--- config.mk ---
export PLATFORM = asap7
export DESIGN_NAME = uart_tx_arbiter
export DESIGN_NICKNAME = d
export VERILOG_FILES = /design/src/rtl/uart_tx_arbiter.sv
export SDC_FILE = /design/constraint.sdc
export NUM_CORES = 1
export LEC_CHECK = 0
export ABC_AREA = 1
export BUFFER_PORTS_ARGS = -buffer_cell BUFx2_ASAP7_75t_R
export CORE_ASPECT_RATIO = 0.6
export CORE_MARGIN = 1
export CORE_UTILIZATION = 40
export CORNER = TC
export DETAILED_ROUTE_END_ITERATION = 12
export GPL_ROUTABILITY_DRIVEN = 0
export PLACE_DENSITY = 0.65
export SYNTH_ARGS = -nofsm -noshare
export SYNTH_HDL_FRONTEND = slang
export SYNTH_SLANG_ARGS = --single-unit
--- constraint.sdc ---
# times in ps, capacitances in fF
create_clock -name clock -period 800 [get_ports clock]
set_clock_uncertainty 5 [all_clocks]
set_input_delay 40 -clock clock [delete_from_list [all_inputs] [get_ports clock]]
set_output_delay 40 -clock clock [all_outputs]
set_load 1 [all_outputs]
--- src/rtl/uart_tx_arbiter.sv ---
// uart_tx_arbiter
//   Shares one UART transmitter between N_REQ byte producers. In IDLE a winner
//   is chosen (round-robin by default), its byte is latched onto TX_data, it
//   gets a one-cycle req_ack, and TXstart is raised. The arbiter then waits for
//   the transmitter to report TXbusy and to finish the frame. After the frame,
//   it inserts GAP_CYCLES idle cycles before the next grant. If TXbusy never
//   rises within START_TIMEOUT cycles, the byte is dropped and tx_err pulses.
//
//   Build option: define UART_TX_ARB_FIXED_PRIO_EN for fixed priority (the
//   lowest index wins and rr_ptr stays at 0). The default is round-robin.
//
// Ports
//   clock, reset_n   rising-edge clock, asynchronous active-low reset
//   req[N_REQ]       request per producer, held until its req_ack
//   req_data         byte i at req_data[8*i+:8]
//   req_ack[N_REQ]   one-cycle pulse: byte of requester i latched
//   TXstart, TX_data to transmitter; TX_data stable from grant to frame end
//   TXbusy           from transmitter
//   grant_id         index of current/last granted requester
//   arb_busy         high in any state other than IDLE
//   tx_err           one-cycle pulse on start timeout
module uart_tx_arbiter #(
  parameter int N_REQ         = 4,
  parameter int START_TIMEOUT = 16,
  parameter int GAP_CYCLES    = 2
) (
  input  logic               clock,
  input  logic               reset_n,
  input  logic [N_REQ-1:0]   req,
  input  logic [8*N_REQ-1:0] req_data,
  output logic [N_REQ-1:0]   req_ack,
  output logic               TXstart,
  output logic [7:0]         TX_data,
  input  logic               TXbusy,
  output logic [2:0]         grant_id,
  output logic               arb_busy,
  output logic               tx_err
);

  localparam int PW       = $clog2(N_REQ);
  localparam int CNT_MAX  = (START_TIMEOUT > GAP_CYCLES) ? START_TIMEOUT : GAP_CYCLES;
  localparam int CW       = (CNT_MAX < 2) ? 1 : $clog2(CNT_MAX);
  localparam int TO_LAST  = (START_TIMEOUT > 0) ? START_TIMEOUT - 1 : 0;
  localparam int GAP_LAST = (GAP_CYCLES > 0) ? GAP_CYCLES - 1 : 0;

  typedef enum logic [1:0] {IDLE, START, BUSY, GAP} state_t;

  state_t           state, state_n;
  logic [CW-1:0]    cnt, cnt_n;
  logic [PW-1:0]    rr_ptr, rr_n;
  logic [N_REQ-1:0] ack_n;
  logic             txstart_n, err_n, arb_n;
  logic [7:0]       data_n;
  logic [2:0]       gid_n;

  logic             win_found;
  logic [PW-1:0]    win_idx, idx;
  logic [7:0]       win_byte;

  // Winner search: first set request starting at rr_ptr (or at 0 when fixed).
  always_comb begin
    win_found = 1'b0;
    win_idx   = '0;
    idx       = '0;
    win_byte  = 8'h00;
    for (int k = 0; k < N_REQ; k++) begin
`ifdef UART_TX_ARB_FIXED_PRIO_EN
      idx = PW'(k);
`else
      idx = PW'((int'(rr_ptr) + k) % N_REQ);
`endif
      if (!win_found && req[idx]) begin
        win_found = 1'b1;
        win_idx   = idx;
      end
    end
    for (int i = 0; i < N_REQ; i++)
      if (win_idx == PW'(i)) win_byte = req_data[8*i +: 8];
  end

  // Next-state and next-output logic; every output is registered below.
  always_comb begin
    state_n   = state;
    cnt_n     = cnt;
    rr_n      = rr_ptr;
    ack_n     = '0;
    err_n     = 1'b0;
    txstart_n = TXstart;
    data_n    = TX_data;
    gid_n     = grant_id;
    case (state)
      IDLE: begin
        txstart_n = 1'b0;
        // A foreign frame (TXbusy already high) blocks new grants.
        if (win_found && !TXbusy) begin
          data_n         = win_byte;
          gid_n          = 3'(win_idx);
          ack_n[win_idx] = 1'b1;
          txstart_n      = 1'b1;
          cnt_n          = '0;
          state_n        = START;
`ifdef UART_TX_ARB_FIXED_PRIO_EN
          rr_n = '0;
`else
          rr_n = (win_idx == PW'(N_REQ-1)) ? '0 : win_idx + PW'(1);
`endif
        end
      end
      START: begin
        if (TXbusy) begin
          txstart_n = 1'b0;
          cnt_n     = '0;
          state_n   = BUSY;
        end else if (cnt == CW'(TO_LAST)) begin
          // Byte is dropped, not retried.
          txstart_n = 1'b0;
          err_n     = 1'b1;
          cnt_n     = '0;
          state_n   = GAP;
        end else begin
          cnt_n = cnt + CW'(1);
        end
      end
      BUSY: begin
        txstart_n = 1'b0;
        if (!TXbusy) begin
          cnt_n   = '0;
          state_n = GAP;
        end
      end
      GAP: begin
        txstart_n = 1'b0;
        if (GAP_CYCLES == 0 || cnt == CW'(GAP_LAST)) begin
          cnt_n   = '0;
          state_n = IDLE;
        end else begin
          cnt_n = cnt + CW'(1);
        end
      end
      default: begin
        txstart_n = 1'b0;
        cnt_n     = '0;
        state_n   = IDLE;
      end
    endcase
    arb_n = (state_n != IDLE);
  end

  always_ff @(posedge clock or negedge reset_n) begin
    if (!reset_n) begin
      state    <= IDLE;
      cnt      <= '0;
      rr_ptr   <= '0;
      req_ack  <= '0;
      TXstart  <= 1'b0;
      TX_data  <= 8'h00;
      grant_id <= 3'd0;
      arb_busy <= 1'b0;
      tx_err   <= 1'b0;
    end else begin
      state    <= state_n;
      cnt      <= cnt_n;
      rr_ptr   <= rr_n;
      req_ack  <= ack_n;
      TXstart  <= txstart_n;
      TX_data  <= data_n;
      grant_id <= gid_n;
      arb_busy <= arb_n;
      tx_err   <= err_n;
    end
  end

endmodule

--- asap7_excerpts/config.mk ---
# Some lines of asap7/config.mk
# A value set with ?= is a default, which the design's own settings replace.
export DONT_USE_CELLS          = *x1p*_ASAP7* *xp*_ASAP7*
export DONT_USE_CELLS          += SDF* ICG*
export IO_PLACER_H             ?= M4
export IO_PLACER_V             ?= M5
export PLACE_DENSITY ?= 0.60
export MIN_ROUTING_LAYER       ?= M2
export MIN_CLK_ROUTING_LAYER   ?= M4
export MAX_ROUTING_LAYER       ?= M7
--- asap7_excerpts/tech.lef ---
# Some lines of asap7/lef/asap7_tech_1x_201209.lef
LAYER M1
  TYPE ROUTING ;
  DIRECTION VERTICAL ;
  PITCH 0.036 ;
  WIDTH 0.018 ;
END M1
LAYER M2
  TYPE ROUTING ;
  DIRECTION HORIZONTAL ;
  WIDTH 0.018 ;
  PITCH 0.045 0.036 ;
END M2
LAYER M3
  TYPE ROUTING ;
  DIRECTION VERTICAL ;
  PITCH 0.036 ;
  WIDTH 0.018 ;
END M3
LAYER M4
  TYPE ROUTING ;
  DIRECTION HORIZONTAL ;
  PITCH 0.048 ;
  WIDTH 0.024 ;
END M4
LAYER M5
  TYPE ROUTING ;
  DIRECTION VERTICAL ;
  PITCH 0.048 ;
  WIDTH 0.024 ;
END M5
LAYER M6
  TYPE ROUTING ;
  DIRECTION HORIZONTAL ;
  PITCH 0.064 ;
  WIDTH 0.032 ;
END M6
LAYER M7
  TYPE ROUTING ;
  DIRECTION VERTICAL ;
  PITCH 0.064 ;
  WIDTH 0.032 ;
  TYPE ROUTING ;
  DIRECTION VERTICAL ;
END M7
# Some lines of asap7/lef/asap7sc7p5t_28_R_1x_220121a.lef
SITE asap7sc7p5t
  CLASS CORE ;
  SIZE 0.054 BY 0.270 ;
END asap7sc7p5t
--- asap7_excerpts/setRC.tcl ---
# Some lines of asap7/setRC.tcl
# kohm/um and fF/um, for estimates until the routed wires are extracted.
set_layer_rc -layer M2 -resistance 4.62311E-02 -capacitance 1.84542E-01
set_layer_rc -layer M3 -resistance 3.63251E-02 -capacitance 1.53955E-01
set_layer_rc -layer M4 -resistance 2.03083E-02 -capacitance 1.89434E-01
set_layer_rc -layer M5 -resistance 1.93005E-02 -capacitance 1.71593E-01
set_layer_rc -layer M6 -resistance 1.18619E-02 -capacitance 1.76146E-01
set_layer_rc -layer M7 -resistance 1.25311E-02 -capacitance 1.47030E-01
set_wire_rc -signal -resistance 3.23151E-02 -capacitance 1.73323E-01
set_wire_rc -clock -resistance 5.13971E-02 -capacitance 1.44549E-01
--- asap7_excerpts/cells.lib ---
/* Excerpt of the cell library that the flow read, with its values unchanged. It holds, for a
   selection of cell families, the type with the most instances after synthesis. It also covers part
   of the worst setup path after layout. Some of that path's arcs have their delay table, in full.
   Units and nominal conditions, the same in each file, are given once. Everything else is left out.
   */
/* asap7/lib/NLDM/asap7sc7p5t_AO_RVT_TT_nldm_211120.lib.gz */
library (asap7sc7p5t_AO_RVT_TT_nldm_211120) {
  delay_model : table_lookup;
  capacitive_load_unit (1,ff);
  leakage_power_unit : "1pW";
  time_unit : "1ps";
  voltage_unit : "1V";
  nom_temperature : 25;
  nom_voltage : 0.7;
  operating_conditions (PVT_0P7V_25C) {
    process : 1;
    temperature : 25;
    voltage : 0.7;
  }
  cell (AOI21x1_ASAP7_75t_R) {
    area : 0.11664;
    leakage_power () {
      value : 126.959;
    }
    pin (Y) {
      direction : output;
      function : "(!A1 * !B) + (!A2 * !B)";
    }
    pin (A1) {
      direction : input;
      capacitance : 1.11252;
    }
    pin (A2) {
      direction : input;
      capacitance : 0.963289;
    }
    pin (B) {
      direction : input;
      capacitance : 1.13437;
    }
  }
}
/* asap7/lib/NLDM/asap7sc7p5t_INVBUF_RVT_TT_nldm_220122.lib.gz */
library (asap7sc7p5t_INVBUF_RVT_TT_nldm_211120) {
  cell (INVx1_ASAP7_75t_R) {
    area : 0.04374;
    leakage_power () {
      value : 51.1588;
    }
    pin (Y) {
      direction : output;
      function : "!A";
    }
    pin (A) {
      direction : input;
      capacitance : 0.619928;
    }
  }
}
/* asap7/lib/NLDM/asap7sc7p5t_SEQ_RVT_TT_nldm_220123.lib */
library (asap7sc7p5t_SEQ_RVT_TT_nldm_220123) {
  cell (DFFASRHQNx1_ASAP7_75t_R) {
    area : 0.37908;
    leakage_power () {
      value : 288.555;
    }
    pin (QN) {
      direction : output;
      function : "IQN";
    }
    pin (CLK) {
      direction : input;
      capacitance : 0.462899;
    }
    pin (D) {
      direction : input;
      capacitance : 0.561679;
    }
    pin (RESETN) {
      direction : input;
      capacitance : 0.73979;
    }
    pin (SETN) {
      direction : input;
      capacitance : 1.07945;
    }
    ff (IQN,IQNN) {
      clear : "!SETN";
      clocked_on : "CLK";
      next_state : "!D";
      preset : "!RESETN";
    }
  }
}
/* asap7/lib/NLDM/asap7sc7p5t_SIMPLE_RVT_TT_nldm_211120.lib.gz */
library (asap7sc7p5t_SIMPLE_RVT_TT_nldm_211120) {
  lu_table_template (delay_template_7x7_x1) {
    variable_1 : input_net_transition;
    variable_2 : total_output_net_capacitance;
  }
  cell (NAND2x1_ASAP7_75t_R) {
    area : 0.08748;
    leakage_power () {
      value : 91.2355;
    }
    pin (Y) {
      direction : output;
      function : "(!A) + (!B)";
      timing () {
        related_pin : "B";
        timing_sense : negative_unate;
        timing_type : combinational;
        cell_rise (delay_template_7x7_x1) {
          index_1 ("5, 10, 20, 40, 80, 160, 320");
          index_2 ("0.72, 1.44, 2.88, 5.76, 11.52, 23.04, 46.08");
          values ( \
            "8.419, 11.4826, 17.3441, 28.825, 51.5979, 97.0323, 187.847", \
            "10.162, 13.1686, 19.0423, 30.5922, 53.3917, 98.8044, 189.635", \
            "13.3084, 16.7799, 22.6515, 34.1504, 57.0868, 102.469, 193.251", \
            "17.7759, 22.5123, 29.8862, 41.8162, 64.6018, 110.272, 200.694", \
            "24.1527, 30.6965, 40.686, 55.8825, 79.3889, 124.63, 215.237", \
            "33.4962, 42.2914, 56.0224, 77.1194, 108.249, 155.287, 246.146", \
            "47.5216, 58.9688, 78.0247, 106.629, 149.89, 212.137, 307.112" \
          );
        }
      }
    }
    pin (A) {
      direction : input;
      capacitance : 0.990183;
    }
    pin (B) {
      direction : input;
      capacitance : 0.990331;
    }
  }
  cell (NOR2x1_ASAP7_75t_R) {
    area : 0.08748;
    pin (Y) {
      direction : output;
      function : "(!A * !B)";
      timing () {
        related_pin : "B";
        timing_sense : negative_unate;
        timing_type : combinational;
        cell_fall (delay_template_7x7_x1) {
          index_1 ("5, 10, 20, 40, 80, 160, 320");
          index_2 ("0.72, 1.44, 2.88, 5.76, 11.52, 23.04, 46.08");
          values ( \
            "7.43746, 9.9339, 14.7059, 24.0768, 42.7838, 80.1094, 154.764", \
            "9.06089, 11.5417, 16.4448, 25.7787, 44.5342, 81.8424, 156.466", \
            "11.6821, 14.8341, 19.867, 29.299, 48.0189, 85.2409, 159.968", \
            "15.2783, 19.5744, 26.2043, 36.3938, 55.0684, 92.5107, 166.811", \
            "20.1884, 25.9605, 35.1044, 48.7026, 69.7167, 107.044, 181.205", \
            "26.9752, 34.8514, 47.2917, 66.0905, 94.0984, 135.964, 210.14", \
            "36.3657, 47.0843, 63.6853, 89.4632, 127.108, 184.665, 268.804" \
          );
        }
      }
    }
    pin (A) {
      direction : input;
      capacitance : 1.00136;
    }
    pin (B) {
      direction : input;
      capacitance : 1.01718;
    }
  }
  cell (NOR3x1_ASAP7_75t_R) {
    area : 0.16038;
    leakage_power () {
      value : 93.686;
    }
    pin (Y) {
      direction : output;
      function : "(!A * !B * !C)";
    }
    pin (A) {
      direction : input;
      capacitance : 1.31584;
    }
    pin (B) {
      direction : input;
      capacitance : 1.27821;
    }
    pin (C) {
      direction : input;
      capacitance : 1.2352;
    }
  }
}
# Use of the excerpt's cells after synthesis

Instances and area:

| cell             | number | total area (um^2) |
|---|---|---|
| INVx1            | 63     | 2.756 |
| NOR3x1           | 34     | 5.453 |
| NOR2x1           | 27     | 2.362 |
| DFFASRHQNx1      | 25     | 9.477 |
| NAND2x1          | 21     | 1.837 |
| AOI21x1          | 16     | 1.866 |
| other types (24) | 79     | 9.360 |
| total            | 265    | 33.111 |

# Cell delays on the worst setup path of the routed design

With extracted wires. A load is pins plus wire; the timer also models wire resistance, so a delay can differ from the table's value at that load.

Path kind: reg2reg
Launch clock arrival: 54.1 ps

Arc by arc:

| cell        | timing arc | edges        | wire delay to the input (ps) | input transition (ps) | load capacitance (fF) | cell delay (ps) | arrival at the output (ps) |
|---|---|---|---|---|---|---|---|
| DFFASRHQNx1 | CLK to QN  | rise to fall | 0.0                          | 28.3                  | 22.80                 | 145.2           | 199.3 |
| INVx4       | A to Y     | fall to rise | 4.7                          | 176.8                 | 6.60                  | 40.7            | 244.8 |
| NAND2x1     | B to Y     | rise to fall | 0.4                          | 50.6                  | 2.12                  | 21.3            | 266.4 |
| NAND2x1     | B to Y     | fall to rise | 0.2                          | 26.0                  | 2.42                  | 22.7            | 289.3 |
| NOR2x1      | A to Y     | rise to fall | 0.1                          | 34.8                  | 4.48                  | 31.5            | 320.9 |
| AOI21x1     | B to Y     | fall to rise | 0.3                          | 40.0                  | 1.08                  | 21.2            | 342.4 |
| NOR2x1      | B to Y     | rise to fall | 0.1                          | 23.8                  | 1.18                  | 14.5            | 357.0 |
| AOI21x1     | B to Y     | fall to rise | 0.1                          | 16.4                  | 9.98                  | 49.3            | 406.4 |
| BUFx10      | A to Y     | rise to rise | 0.9                          | 95.9                  | 14.20                 | 45.8            | 453.1 |
| NAND2x1     | A to Y     | rise to fall | 4.1                          | 26.4                  | 3.82                  | 21.5            | 478.7 |
| OA21x2      | A1 to Y    | fall to fall | 0.2                          | 52.4                  | 1.19                  | 33.7            | 512.6 |
| AOI21x1     | A1 to Y    | fall to rise | 0.1                          | 11.3                  | 0.61                  | 10.8            | 523.5 |

Arrival: 523.5 ps
Required time: 834.4 ps
Path slack: 310.9 ps

==> results.py <==
metrics = {
    "outcome": {
        "outcome": "finished, final reports clean",
    },
    "finish": {
        "nets": 379,
        "fin_cells": 389,
        "multi_input_area_um2": 19.0,
        "diodes": 0,
        "area_delta_synth_final_pct": 16.7,
        "seqCellArea_um2": 9.48,
        "n_fill_cell": 435,
        "drive_above_1_share_pct": 29.8,
    },
    "floorplanning": {
        "die_w_um": 13.7,
        "ios": 57,
        "die_h_um": 9.05,
        "coreArea_um2": 79.1,
        "row_count": 25,
        "die_area_um2": 124,
        "initial_core_util_pct": 41.9,
    },
    "synthesis": {
        "avgSynthCellArea_um2": 0.125,
        "ys_seq_area_share_pct": 28.6,
        "synth_area_leaders": "DFFASRHQNx1 (29%), NOR3x1 (16%), INVx1 (8.3%)",
        "dominantRegCellSynth": "DFFASRHQNx1",
        "synth_cell_types": 30,
        "synth_top_area_cell": "DFFASRHQNx1",
        "synth_compound_area_share_pct": 14.9,
        "ys_top_cells_by_count": "INVx1 (63), NOR3x1 (34), NOR2x1 (27), DFFASRHQNx1 (25), NAND2x1 (21)",
        "yosys.area_share.simple_pct": 41.0,
        "synth_comb_area_leader": "simple AND/OR/NAND/NOR gates",
        "synthArstFlopShare_pct": 100,
        "synth_warnings": 1,
        "synth.top_cell.area_share_pct": 28.6,
        "syn-cell-area_um2": 33.1,
        "yosysMostFrequentCell": "INVx1",
        "synth_cells": 265,
        "synthAdderAreaFrac_pct": 0,
        "ys_ff_latch": 25,
        "synth-xor-area-share_pct": 1.45,
    },
    "sta": {
        "finalCritPeriodShare_pct": 61.1,
        "rsz0062_at_grt": "no",
        "finalCriticalPeriod_ps": 489,
        "setup_ws_ps": 311,
        "fin_setup_tns_ps": 0,
        "relSlewSlack_pct": 31.6,
        "clock.fmax_mhz": 2040,
        "drv_slew": 0,
        "hold_viol_final": 0,
        "tightest_slew_ps": 219,
        "setup_violations": 0,
    },
    "worst_setup_path": {
        "reg2reg_from": "rr_ptr[0]$_DFFE_PN0P_",
        "cp-start-kind": "flop",
        "startpoint": "rr_ptr[0]$_DFFE_PN0P_",
        "end_kind": "flop",
        "crit_type": "reg -> reg",
        "path_delay_family": "flip-flops",
        "max_stage_delay_ps": 145,
        "path_buf_inv": 2,
        "crit_path_cell_trace": "INVx4, NAND2x1, NAND2x1, NOR2x1, AOI21x1, NOR2x1, AOI21x1, BUFx10, NAND2x1, OA21x2, AOI21x1",
        "cp.required_ps": 834,
        "arrival_ps": 524,
        "path_max_fanout": 19,
        "cp_slowest_cell": "DFFASRHQNx1",
    },
    "routing": {
        "num_vias": 2246,
        "ant_nets": 0,
        "dr.pass1.iters": 2,
        "viasPerCell": 5.77,
        "drc_errors": 0,
        "drtIter0Drc": 30,
        "wl_per_cell_um": 1.48,
        "wl_um": 575,
    },
    "clock_network": {
        "path_clk_slew_ps": 29,
        "clock_latency_ps": 55,
        "cts_root_buf": "BUFx4",
        "ctsResizeCount": 0,
        "tritoncts.num_buffers": 3,
        "cts_buffer_depth": 2,
        "cts_tree": "done",
        "post-cts-setup-buffers": 0,
        "holdBufCountCts": 1,
        "clock-sinks": 25,
        "h-tree-depth": 1,
    },
    "power": {
        "powerDensity_mw_per_mm2": 9390,
        "finalPower_uw": 363,
        "vdd_drop_max_mv": 3.53,
        "leakage_nw": 24.1,
    },
    "place": {
        "dpl.hpwl_um": 483,
        "portBuffers": 55,
        "pre_cts_ws_ps": 311,
        "dp.cells": 384,
    },
    "global_route": {
        "grt-ovfl-total": 0,
        "grt_pass1_wl_um": 951,
        "grt_usage_pct": 5.90,
        "grt_max_degree": 26,
        "grt_pass1_vias": 2109,
    },
    "hold_path": {
        "hold_class": "in -> async",
    },
    "job": {
        "drv_cap": 0,
    },
}
## registers in the layout (all words and copies together), names as in the netlist
name,flops
arb_busy,1
rr_ptr,2
TXstart,1
TX_data,8
tx_err,1
grant_id,2
req_ack,4
state,2
cnt,4
## logic make-up after synthesis
| family | after synthesis |
|---|---|
| buffers and inverters | 76 |
| AOI/OAI and AO/OA | 45 |
| xor gates and xnor gates | 3 |
| other | 2 |
| and+or+nand+nor | 114 |
| DFF | 25 |
## metrics by stage
stage               cell area, µm²  utilization [%]  hold slack, ps
floorplan                     34.2                -            13.8
global placement              38.0             48.0            56.2
detailed placement            38.2             48.3            56.8
CTS                           38.6             48.8            8.18
global route                  38.6             48.8            10.3
finish                        38.6             48.8            7.22
## cell type report
cell class                 count  share of cell area, %
sequential                    25                   24.5
tap                           50                   3.77
timing repair buffer          57                   11.1
inverter                      65                   7.51
tie                           26                   2.94
clock buffer                   3                  0.792
multi-input combinational    162                   49.1
clock inverter                 1                  0.226
## layer usage
layer,wire length [µm],share of wire (%),vias up,track usage (%)
M7,0,0,-,0
M3,236,41,106,10.2
M2,256,45,1175,14.6
M4,47,8.2,33,2.15
M1,-,-,932,-
M6,0,0,0,0
M5,34,5.9,0,1.78
## worst paths after layout
path,endpoint,depth (start not counted),slack [ps]
setup / recovery,TX_data[3]$_DFFE_PN0P_,11,311
hold / removal,cnt[0]$_DFFE_PN0P_,2,7
setup reg to reg,TX_data[3]$_DFFE_PN0P_,11,311
hold reg to reg,cnt[1]$_DFFE_PN0P_,1,59
max in group asynchronous,TX_data[7]$_DFFE_PN0P_,2,754
min in group clock,tx_err$_DFF_PN0_,3,11
## worst register-to-register path, stage by stage, from the launching register on
cell and delay [ps]:
DFFASRHQNx1 145, INVx4 45, NAND2x1 22, NAND2x1 23, NOR2x1 32, AOI21x1 22, NOR2x1 15, AOI21x1 49
BUFx10 47, NAND2x1 26, OA21x2 34, AOI21x1 11
## cells in the final DEF, fill, tap and decap left out, types with 2 or more instances in the layout
| cell | netlist | routed |
|---|---|---|
| AND4x1 | 2 | 2 |
| OR2x2 | 3 | 3 |
| INVx4 | 1 | 2 |
| TIEHIx1 | 1 | 25 |
| NOR2x1 | 27 | 27 |
| OA21x2 | 13 | 13 |
| NOR3x1 | 34 | 34 |
| AO21x1 | 5 | 5 |
| NOR2x2 | 6 | 6 |
| OAI21x1 | 9 | 9 |
| BUFx4 | 0 | 3 |
| NAND2x2 | 7 | 7 |
| AND3x1 | 3 | 3 |
| NAND2x1 | 21 | 21 |
| XOR2x2 | 2 | 2 |
| OR3x1 | 5 | 5 |
| DFFASRHQNx1 | 25 | 25 |
| INVx1 | 63 | 63 |
| AOI21x1 | 16 | 16 |
| AND2x2 | 3 | 3 |
| BUFx2 | 4 | 56 |
## power by group
part,switching [mW],internal (mW),total (mW)
clock,0.0120,0.00747,0.0194
combinational,0.173,0.0994,0.273
sequential,0.0148,0.0559,0.0706
Power figures use the tool's default switching activity.
